<file path="src/rtl/rpn_stack_alu.sv">
`default_nettype none
// ============================================================================
//  Module      : rpn_stack_alu
//  Description : RPN arithmetic unit. Parses an ASCII decimal character stream
//                onto a DEPTH-entry stack of WIDTH-bit signed words, executes
//                + - * /, and on '=' emits the popped result as signed decimal
//                ASCII followed by a newline. Errors emit "E\n".
//  Revision    : 1.0 - initial release
// ============================================================================
module rpn_stack_alu #(
    parameter int WIDTH = 16,
    parameter int DEPTH = 8
) (
    input  logic                         clk_i,
    input  logic                         rst_ni,
    input  logic                         in_stb_i,
    input  logic [7:0]                   in_char_i,
    output logic                         in_ack_o,
    output logic                         out_stb_o,
    output logic [7:0]                   out_char_o,
    input  logic                         out_ack_i,
    output logic                         err_o,
    output logic [$clog2(DEPTH+1)-1:0]   depth_o
);

    localparam int c_DW   = $clog2(DEPTH + 1);
    localparam int c_AW   = $clog2(DEPTH);
    // Decimal digits needed for the largest unsigned WIDTH-bit magnitude
    localparam int c_NDIG = (WIDTH * 30103) / 100000 + 1;
    localparam int c_IW   = $clog2(c_NDIG);

    localparam logic [WIDTH-1:0] c_TEN = WIDTH'(10);

    localparam logic [2:0] c_ST_IDLE     = 3'd0;
    localparam logic [2:0] c_ST_EXEC     = 3'd1;
    localparam logic [2:0] c_ST_CONV     = 3'd2;
    localparam logic [2:0] c_ST_EMIT_SGN = 3'd3;
    localparam logic [2:0] c_ST_EMIT_DIG = 3'd4;
    localparam logic [2:0] c_ST_EMIT_NL  = 3'd5;
    localparam logic [2:0] c_ST_EMIT_ERR = 3'd6;
    localparam logic [2:0] c_ST_ERR_NL   = 3'd7;

    localparam logic [1:0] c_OP_ADD = 2'd0;
    localparam logic [1:0] c_OP_SUB = 2'd1;
    localparam logic [1:0] c_OP_MUL = 2'd2;
    localparam logic [1:0] c_OP_DIV = 2'd3;

    logic [2:0]        state_q, state_d;
    logic [WIDTH-1:0]  stk_q [DEPTH];
    logic [WIDTH-1:0]  stk_d [DEPTH];
    logic [c_DW-1:0]   sp_q, sp_d;
    logic [WIDTH-1:0]  acc_q, acc_d;
    logic              pend_q, pend_d;
    logic              err_q, err_d;
    logic [1:0]        op_q, op_d;
    logic              neg_q, neg_d;
    logic [WIDTH-1:0]  mag_q, mag_d;
    logic [3:0]        dig_q [c_NDIG];
    logic [3:0]        dig_d [c_NDIG];
    logic [c_IW-1:0]   idx_q, idx_d;

    logic              w_is_digit;
    logic              w_is_op;
    logic [1:0]        w_op_code;
    logic              w_full;
    logic              w_eff_lt2;
    logic [c_AW-1:0]   w_push_idx;
    logic [c_AW-1:0]   w_top_idx;
    logic [c_AW-1:0]   w_sec_idx;
    logic [WIDTH-1:0]  w_top_val;
    logic [WIDTH-1:0]  w_a;
    logic [WIDTH-1:0]  w_b;
    logic [WIDTH-1:0]  w_abs_a;
    logic [WIDTH-1:0]  w_abs_b;
    logic [WIDTH-1:0]  w_uquo;
    logic [WIDTH-1:0]  w_quo;
    logic [WIDTH-1:0]  w_res;
    logic [WIDTH-1:0]  w_quot10;
    logic              w_fail;

    // Character classification and stack addressing
    assign w_is_digit = (in_char_i >= 8'h30) && (in_char_i <= 8'h39);
    assign w_is_op    = (in_char_i == 8'h2B) || (in_char_i == 8'h2D) ||
                        (in_char_i == 8'h2A) || (in_char_i == 8'h2F);
    assign w_full     = (sp_q == c_DW'(DEPTH));
    assign w_eff_lt2  = ((sp_q + c_DW'(pend_q)) < c_DW'(2));
    assign w_push_idx = c_AW'(sp_q);
    assign w_top_idx  = c_AW'(sp_q - c_DW'(1));
    assign w_sec_idx  = c_AW'(sp_q - c_DW'(2));
    assign w_top_val  = pend_q ? acc_q : stk_q[w_top_idx];

    // Operand fetch and signed division via magnitudes (MIN / -1 wraps to MIN)
    assign w_a      = stk_q[w_sec_idx];
    assign w_b      = stk_q[w_top_idx];
    assign w_abs_a  = w_a[WIDTH-1] ? (-w_a) : w_a;
    assign w_abs_b  = w_b[WIDTH-1] ? (-w_b) : w_b;
    assign w_uquo   = (w_abs_b == '0) ? '0 : (w_abs_a / w_abs_b);
    assign w_quo    = (w_a[WIDTH-1] ^ w_b[WIDTH-1]) ? (-w_uquo) : w_uquo;
    assign w_quot10 = mag_q / c_TEN;

    // Operator encoding of the incoming character
    always_comb begin
        w_op_code = c_OP_ADD;
        case (in_char_i)
            8'h2D:   w_op_code = c_OP_SUB;
            8'h2A:   w_op_code = c_OP_MUL;
            8'h2F:   w_op_code = c_OP_DIV;
            default: w_op_code = c_OP_ADD;
        endcase
    end

    // ALU result for the latched operator
    always_comb begin
        w_res = w_a + w_b;
        case (op_q)
            c_OP_SUB: w_res = w_a - w_b;
            c_OP_MUL: w_res = w_a * w_b;
            c_OP_DIV: w_res = w_quo;
            default:  w_res = w_a + w_b;
        endcase
    end

    // Next-state logic: parser, executor, converter and emitter
    always_comb begin
        state_d = state_q;
        stk_d   = stk_q;
        sp_d    = sp_q;
        acc_d   = acc_q;
        pend_d  = pend_q;
        err_d   = err_q;
        op_d    = op_q;
        neg_d   = neg_q;
        mag_d   = mag_q;
        dig_d   = dig_q;
        idx_d   = idx_q;
        w_fail  = 1'b0;

        case (state_q)
            c_ST_IDLE: begin
                if (in_stb_i) begin
                    err_d = 1'b0;
                    if (w_is_digit) begin
                        acc_d  = acc_q * c_TEN + WIDTH'(in_char_i[3:0]);
                        pend_d = 1'b1;
                    end else if (in_char_i == 8'h20) begin
                        if (pend_q) begin
                            if (w_full) begin
                                w_fail = 1'b1;
                            end else begin
                                stk_d[w_push_idx] = acc_q;
                                sp_d   = sp_q + c_DW'(1);
                                acc_d  = '0;
                                pend_d = 1'b0;
                            end
                        end
                    end else if ((in_char_i == 8'h28) || (in_char_i == 8'h29)) begin
                        // Brackets carry no meaning in RPN; accepted and dropped
                    end else if (w_is_op) begin
                        if (pend_q && w_full) begin
                            w_fail = 1'b1;
                        end else if (w_eff_lt2) begin
                            w_fail = 1'b1;
                        end else begin
                            if (pend_q) begin
                                stk_d[w_push_idx] = acc_q;
                                sp_d   = sp_q + c_DW'(1);
                                acc_d  = '0;
                                pend_d = 1'b0;
                            end
                            op_d    = w_op_code;
                            state_d = c_ST_EXEC;
                        end
                    end else if (in_char_i == 8'h3D) begin
                        if (pend_q && w_full) begin
                            w_fail = 1'b1;
                        end else if (!pend_q && (sp_q == '0)) begin
                            w_fail = 1'b1;
                        end else begin
                            // A pending literal is pushed and popped at once,
                            // so it feeds conversion without touching the stack
                            if (!pend_q) begin
                                sp_d = sp_q - c_DW'(1);
                            end
                            neg_d   = w_top_val[WIDTH-1];
                            mag_d   = w_top_val[WIDTH-1] ? (-w_top_val) : w_top_val;
                            acc_d   = '0;
                            pend_d  = 1'b0;
                            idx_d   = '0;
                            state_d = c_ST_CONV;
                        end
                    end else begin
                        w_fail = 1'b1;
                    end
                end
            end

            c_ST_EXEC: begin
                if ((op_q == c_OP_DIV) && (w_b == '0)) begin
                    w_fail = 1'b1;
                end else begin
                    stk_d[w_sec_idx] = w_res;
                    sp_d    = sp_q - c_DW'(1);
                    state_d = c_ST_IDLE;
                end
            end

            c_ST_CONV: begin
                // Least significant digit first; idx ends on the MS digit
                dig_d[idx_q] = 4'(mag_q % c_TEN);
                mag_d        = w_quot10;
                if (w_quot10 == '0) begin
                    state_d = neg_q ? c_ST_EMIT_SGN : c_ST_EMIT_DIG;
                end else begin
                    idx_d = idx_q + c_IW'(1);
                end
            end

            c_ST_EMIT_SGN: begin
                if (out_ack_i) state_d = c_ST_EMIT_DIG;
            end

            c_ST_EMIT_DIG: begin
                if (out_ack_i) begin
                    if (idx_q == '0) begin
                        state_d = c_ST_EMIT_NL;
                    end else begin
                        idx_d = idx_q - c_IW'(1);
                    end
                end
            end

            c_ST_EMIT_NL: begin
                if (out_ack_i) state_d = c_ST_IDLE;
            end

            c_ST_EMIT_ERR: begin
                if (out_ack_i) state_d = c_ST_ERR_NL;
            end

            c_ST_ERR_NL: begin
                if (out_ack_i) state_d = c_ST_IDLE;
            end

            default: state_d = c_ST_IDLE;
        endcase

        if (w_fail) begin
            err_d   = 1'b1;
            sp_d    = '0;
            acc_d   = '0;
            pend_d  = 1'b0;
            for (int i = 0; i < DEPTH; i++) begin
                stk_d[i] = '0;
            end
            state_d = c_ST_EMIT_ERR;
        end
    end

    // State registers with asynchronous active-low clear
    always_ff @(posedge clk_i or negedge rst_ni) begin
        if (!rst_ni) begin
            state_q <= c_ST_IDLE;
            sp_q    <= '0;
            acc_q   <= '0;
            pend_q  <= 1'b0;
            err_q   <= 1'b0;
            op_q    <= c_OP_ADD;
            neg_q   <= 1'b0;
            mag_q   <= '0;
            idx_q   <= '0;
            for (int i = 0; i < DEPTH; i++) begin
                stk_q[i] <= '0;
            end
            for (int i = 0; i < c_NDIG; i++) begin
                dig_q[i] <= '0;
            end
        end else begin
            state_q <= state_d;
            sp_q    <= sp_d;
            acc_q   <= acc_d;
            pend_q  <= pend_d;
            err_q   <= err_d;
            op_q    <= op_d;
            neg_q   <= neg_d;
            mag_q   <= mag_d;
            idx_q   <= idx_d;
            stk_q   <= stk_d;
            dig_q   <= dig_d;
        end
    end

    // Output character selection, decoded straight from state so reset
    // drops out_stb without waiting for a clock
    always_comb begin
        out_char_o = 8'h00;
        case (state_q)
            c_ST_EMIT_SGN: out_char_o = 8'h2D;
            c_ST_EMIT_DIG: out_char_o = {4'h3, dig_q[idx_q]};
            c_ST_EMIT_NL:  out_char_o = 8'h0A;
            c_ST_EMIT_ERR: out_char_o = 8'h45;
            c_ST_ERR_NL:   out_char_o = 8'h0A;
            default:       out_char_o = 8'h00;
        endcase
    end

    assign in_ack_o  = (state_q == c_ST_IDLE);
    assign out_stb_o = (state_q == c_ST_EMIT_SGN) || (state_q == c_ST_EMIT_DIG) ||
                       (state_q == c_ST_EMIT_NL)  || (state_q == c_ST_EMIT_ERR) ||
                       (state_q == c_ST_ERR_NL);
    assign err_o     = err_q;
    assign depth_o   = sp_q;

endmodule
`default_nettype wire

</file>
<file path="config.mk">
export PLATFORM = asap7
export DESIGN_NAME = rpn_stack_alu
export DESIGN_NICKNAME = d
export VERILOG_FILES = /design/src/rtl/rpn_stack_alu.sv
export SDC_FILE = /design/constraint.sdc
export NUM_CORES = 2
export LEC_CHECK = 0
export BUFFER_PORTS_ARGS = -buffer_cell BUFx2_ASAP7_75t_R
export CAP_MARGIN = 0
export CORE_UTILIZATION = 45
export CORNER = WC
export CTS_BUF_LIST = BUFx8_ASAP7_75t_R
export DETAILED_ROUTE_END_ITERATION = 7
export PLACE_DENSITY = 0.64
export SLEW_MARGIN = 15
export SYNTH_ARGS = -nofsm -noshare
export SYNTH_HDL_FRONTEND = slang
export SYNTH_SLANG_ARGS = --single-unit
</file>
<file path="constraint.sdc">
# times in ps, capacitances in fF
create_clock -name clk_i -period 12930 [get_ports clk_i]
set_input_delay 2586 -clock clk_i [delete_from_list [all_inputs] [get_ports clk_i]]
set_output_delay 2586 -clock clk_i [all_outputs]
set_load 5 [all_outputs]
</file>
Yosys cells after proc, flatten, opt, wreduce, memory -nomap -nowiden

Cells that the tools add are included.

Add/subtract/negate cells: 13
$mul: 2
Div/mod/pow operators: 3
Order comparisons: 10
Equal/unequal tests: 63
Muxes and demuxes: 142
Bitwise gates (word level): 12
Reduce and logical (&&, ||, !) cells: 39

Operator list:

| cell                                                 | number |
|---|---|
| 2-to-1 mux 128 bit                                   | 12 |
| 2-to-1 mux 16 bit                                    | 35 |
| bitwise mux 128 bit                                  | 2 |
| case mux 128 bit (2 select lines)                    | 1 |
| binary-select mux 16 bit (select 3 bit)              | 2 |
| demux 16 bit (select 3 bit)                          | 2 |
| 2-to-1 mux 3 bit                                     | 30 |
| 2-to-1 mux 4 bit                                     | 19 |
| equality test 8 x 6 -> 1 bit (second input constant) | 8 |
| negator 16 bit                                       | 4 |
| logical NOT 16 bit                                   | 3 |
| case mux 16 bit (3 select lines)                     | 1 |
| != test 4 bit (second input constant)                | 9 |
| case mux 16 bit (2 select lines)                     | 1 |
| 2-to-1 mux 1 bit                                     | 28 |
| case mux 7 bit (4 select lines)                      | 1 |
| != test 3 bit (second input constant)                | 9 |
| case mux 3 bit (7 select lines)                      | 1 |
| bitwise mux 20 bit                                   | 1 |
| != test 2 bit (second input constant)                | 10 |
| AND reduction 9 bit                                  | 2 |
| adder 16 bit                                         | 1 |
| adder 16 x 4 -> 16 bit                               | 1 |
| divider 16 x 16 -> 16 bit                            | 1 |
| 59 further kinds                                     | 100 |

Bits in registers: 195
Bits of input ports: 12
Output and inout bits: 15
Logic and storage cells: 306

Longest topological paths before layout

Word-level depth: 17
Depth in mapped cells: 123
Depth with buffers taken out: 103

Least setup slack after synthesis

No wires, ideal clock.

Kind: reg-to-reg
Start point: register sp_q[1] (netlist: depth_o[1])
End point: register stk_q[44] (netlist bit)
Library setup time: 34.1 ps
Arrival time: 5461.3 ps
Data required time: 12895.9 ps
Setup slack: 7434.6 ps
Stages on the path, launching flop included: 116
Buffers on the path: 14
Clock period less this slack: 5495.4 ps
Cell sequence: DFFASRHQNx1 > BUFx6f > BUFx12f > BUFx2 > OA211x2 > OR5x1 > AND2x2 > OR4x1 > AND2x2 > OR4x1 > OR3x1 > BUFx6f > OAI21x1 > AOI221x1 > AO21x2 > OA21x2 > OAI21x1 > OAI21x1 > [... 80 more ...] > AND4x2 > OA31x2 > BUFx6f > OA21x2 > XNOR2x1 > XNOR2x2 > AO32x1 > OA21x2 > OA211x2 > OR3x1 > AO21x1 > BUFx6f > OA21x2 > XOR2x2 > AO222x2 > BUFx3 > AO21x1 > OA21x2

Cells in the longest elaborated chain, start to end: 16

RTL lines:

| item                                                                          | RTL line | text |
|---|---|---|
| start: declaration                                                            | 51       | `logic [c_DW-1:0] sp_q, sp_d;` |
| start signal: assignment                                                      | 279      | `sp_q <= sp_d;` |
| subtractor 4 x 1 -> 4 bit, or another cell as far along                       | -        |  |
| NOT 3 -> 4 bit (implied by the code), or another cell as far along            | 94       | `assign w_b = stk_q[w_top_idx];` |
| binary-select mux 16 bit (select 3 bit), or another cell as far along         | 94       |  |
| 2-to-1 mux 16 bit, on equally long branches                                   | -        |  |
| 2-to-1 mux 16 bit (implied by the code), or another cell as far along         | 94       |  |
| negator 16 bit, or another cell as far along                                  | 96       | `assign w_abs_b = w_b[WIDTH-1] ? (-w_b) : w_b;` |
| 2-to-1 mux 16 bit, or another cell as far along                               | 96       |  |
| divider 16 x 16 -> 16 bit, or another cell as far along                       | 97       | `assign w_uquo = (w_abs_b == '0) ? '0 : (w_abs_a / w_abs_b);` |
| 2-to-1 mux 16 bit / 2-to-1 mux 128 bit (equally long branches)                | 97, 159  |  |
| negator 16 bit / 2-to-1 mux 128 bit (equally long branches)                   | 98, 158  |  |
| 2-to-1 mux 16 bit / 2-to-1 mux 128 bit (equally long branches)                | 98, 156  |  |
| case mux 16 bit (3 select lines) / 2-to-1 mux 128 bit (equally long branches) | 115, 145 |  |
| bitwise mux 128 bit / 2-to-1 mux 128 bit (equally long branches)              | 201, 142 |  |
| 2-to-1 mux 128 bit, on equally long branches                                  | 198, 140 |  |
| case mux 128 bit (2 select lines)                                             | 138      | `case (state_q)` |
| 2-to-1 mux 128 bit                                                            | 247      | `if (w_fail) begin` |
| end signal: assignment                                                        | 287      | `stk_q <= stk_d;` |
| end: declaration                                                              | 49       | `logic [WIDTH-1:0] stk_q [DEPTH];` |

Several ways; a longest one is shown, not always the timed one. The select of a mux whose other input is x is not followed.
A chain may end at the register's enable or synchronous reset.

Final worst setup path

Start point: register sp_q[0] (netlist: depth_o[0])
End point: register stk_q[30] (netlist bit)

The elaborated chain is that of the path after synthesis.

==> metrics list <==
- Run status: finished, final reports clean
* Synth Instances: 4593
- In this run, post-CTS hold repair placed 0 buffers.
* Number of slew-limit violations in the final report: 0
- Area share of the leading cell type in the synthesized netlist: 13.6%
- The worst setup path is launched from a flip-flop.
- Post-synthesis async set-or-reset flop share: 100%
- The biggest area contributor in the post-synthesis netlist is DFFASRHQNx1_ASAP7_75t_R.
- Fmax: 153 MHz
* Most used cell along the critical path: XNOR2x2_ASAP7_75t_R
- In the routed layout, each cell is associated on average with a via count of 9.31.
- Post-route DRC: 0
- Entering global routing, the biggest net connects 100 pins.
- Along the worst path, the maximum fanout reaches 39.
* Starting density of the core: 45.4%
* Number of synthesis warnings: 1
- Final Hold Vio Count: 0
* Core Box Area: 1200 µm²
- Count of final setup violators: 0
- In this run the count of I/O pins placed on the die edge is 27.
* M3 wire length: 7920 µm
- DR WL M4: 1940 µm
- Hold Crit Class: flip-flop to flip-flop
- The largest single stage delay on the critical path is 128 ps.
* Detailed placer's ending HPWL: 11600 µm
- After layout, the worst path uses 50.7% of the clock period.
- CP Data Arrival Time: 6647 ps
- The area growth from synthesis to layout is 0.731%.
- After clock tree synthesis, the clock-pin slew on the worst setup and hold paths is 32 ps.
* Data required time of the worst path: 13023 ps
* Crit. End Element: flip-flop
- The via count of the first global-routing pass is 38300.
- Detailed-route wire length: 15600 µm
- Among all flip-flop cells after synthesis, the most frequent one is DFFASRHQNx1_ASAP7_75t_R.
* Drt pass-1 iters: 7
- In this run the number of H-tree levels came out at 4.
* Clock buffers created by TritonCTS: 17
* Post-synthesis instance area: 545 µm²
- The final layout contains 4661 nets.
* Count of buffer and inverter cells on the critical path: 8
* Master of the slowest instance on the critical path: BUFx2_ASAP7_75t_R
* CP Class: flip-flop to flip-flop
- Per-cell routed wire length: 3.20 µm
* Setup repair bufs after CTS: 0
* Cell types occupying the most area after synthesis: DFFASRHQNx1_ASAP7_75t_R, XNOR2x2_ASAP7_75t_R, NAND2x1_ASAP7_75t_R
- Aggregate global routing overflow: 0
* Die area: 1350 µm²
- The tree built by TritonCTS fans out to 195 sinks.
- In this run the tightest slew margin relative to its limit is 15.3%.
- The synthesized design contains 195 register bits.
* Count of distinct cell types in the synthesized netlist: 58
* Tot GR Track Use: 13.4%
- The number of gates resized after CTS was 0.
* Width of the die: 36.8 µm
* Buffer levels on the longest clock path: 2
- Buffer type at the clock tree root: BUFx8_ASAP7_75t_R
- The clock period could shrink to 6554 ps.
* Worst Skew: 9.23 ps
- The die is 36.8 µm tall.
* Detail Route Antenna Nets: 0
* Number of port buffers: 25
* Skew-Pair Late Insertion Delay: 104 ps
- Last weighted congestion value of the routability-driven placer: 0.633
* Total routed wire length on the M2 layer: 5510 µm
* Worst Tran Pin Value: 271 ps
- The detailed router finished its first iteration with 1288 violations.
- Fin Setup TNS: 0 ps
- By count the netlist is led by NAND2x1_ASAP7_75t_R, AND2x2_ASAP7_75t_R, INVx1_ASAP7_75t_R.
- Antenna cells: 0
- DR vias: 45500
* Global-route wire length before repair: 22800 µm
* Most common cell in the netlist: NAND2x1_ASAP7_75t_R
* Post-Syn Area per Cell: 0.119 µm²
* Max-cap violations: 0
- Setup repair after global routing missed its margin: no
* Sequential area share after synthesis: 13.6%
- The floorplan has 128 rows.
- The post-route netlist has 38.0% of its cells at a drive strength greater than 1.
- TritonCTS clock tree: built
- On the critical path the largest part of the delay comes from compound AO/OA/AOI/OAI gates.
==> path summary, 6_finish.rpt <==
kind / startpoint / end / slack [ps] / depth (start not counted)
hold reg to reg: acc_q[12] / acc_q[12] / 82 / 1
setup reg to reg: depth_o[0] / stk_q[30] / 6376 / 103
min in group asynchronous: rst_ni / mag_q[6] / 2502 / 1
setup / recovery: depth_o[0] / stk_q[30] / 6376 / 103
hold / removal: acc_q[12] / acc_q[12] / 82 / 1
max in group asynchronous: rst_ni / stk_q[124] / 10206 / 2
==> cells by family (layout without fill, tap and decap cells) <==
family | Yosys count | in the layout | synth area share [%]
AO/OA/AOI/OAI | 1541 | 1541 | 34.4
XOR/XNOR | 389 | 389 | 11.5
adder cells (fa/ha/maj) | 177 | 177 | 5.59
buffers and inverters | 693 | 469 | 7.86
flip-flops | 195 | 195 | 13.6
other | 2 | 196 | 0.0161
AND/OR/NAND/NOR | 1596 | 1596 | 27.1
==> routing by layer <==
metal | vias up | global-route usage [%] | share of wire, %
M2 | 25700 | 31.4 | 35
M6 | 6 | 0.0366 | 0.038
M1 | 15900 | - | -
M7 | - | 0.110 | 0.12
M3 | 3663 | 28.7 | 51
M5 | 9 | 1.53 | 1.6
M4 | 243 | 3.09 | 12
==> final cells by class <==
class                   instances  area [µm²]
fillers                      6223         651
multi-input cells            3703         428
flip-flops and latches        195        73.9
inverters                     334        14.7
well taps                     321        9.36
tie cells                     196        8.57
repair buffers                103        8.16
clock inverters                15        3.15
clock buffers                  17        2.97
==> cell usage in the layout, fill, tap and decap left out, types with 65 or more instances in the layout <==
| cell | n |
|---|---|
| NAND2x1_ASAP7_75t_R | 416 |
| AND2x2_ASAP7_75t_R | 360 |
| INVx1_ASAP7_75t_R | 332 |
| XNOR2x2_ASAP7_75t_R | 319 |
| AO21x1_ASAP7_75t_R | 319 |
| OA21x2_ASAP7_75t_R | 294 |
| OA211x2_ASAP7_75t_R | 228 |
| DFFASRHQNx1_ASAP7_75t_R | 195 |
| TIEHIx1_ASAP7_75t_R | 195 |
| OR3x1_ASAP7_75t_R | 183 |
| AND3x1_ASAP7_75t_R | 154 |
| NOR2x1_ASAP7_75t_R | 152 |
| AOI21x1_ASAP7_75t_R | 126 |
| OAI21x1_ASAP7_75t_R | 113 |
| FAx1_ASAP7_75t_R | 99 |
| BUFx2_ASAP7_75t_R | 88 |
| OR2x2_ASAP7_75t_R | 86 |
| MAJx2_ASAP7_75t_R | 78 |
| AND4x1_ASAP7_75t_R | 71 |
| OR4x1_ASAP7_75t_R | 70 |
| OAI22x1_ASAP7_75t_R | 65 |
==> worst register-to-register path, delay by kind of cell, from the launching register on <==
| kind | cells | stage delay (ps) |
|---|---|---|
| compound gates | 55 | 3461 |
| xor+xnor | 11 | 721 |
| fa+ha+maj | 8 | 464 |
| buf+inv | 8 | 492 |
| flops | 1 | 124 |
| simple gates | 21 | 1283 |
==> registers in the layout (all words and copies together), names as in the netlist <==
register  cells
neg_q         1
acc_q        16
depth_o       4
idx_q         3
pend_q        1
dig_q        20
mag_q        16
err_o         1
stk_q       128
op_q          2
state_q       3
==> per-stage QoR <==
step                area [µm²]  hold slack [ps]  instances  util [%]  worst slack [ps]
floorplan                  553             78.7       4787         -              7435
detailed placement         542             84.0       4850      45.2              6479
global route               549             87.0       4884      45.7              6185
global placement           542             80.9       4848      45.2              6580
finish                     549             81.9       4884      45.7              6376
CTS                        548             83.7       4882      45.7              6466
Power is not shown: default switching activity piles up to over one toggle a cycle in this logic, so the estimate is an artifact.
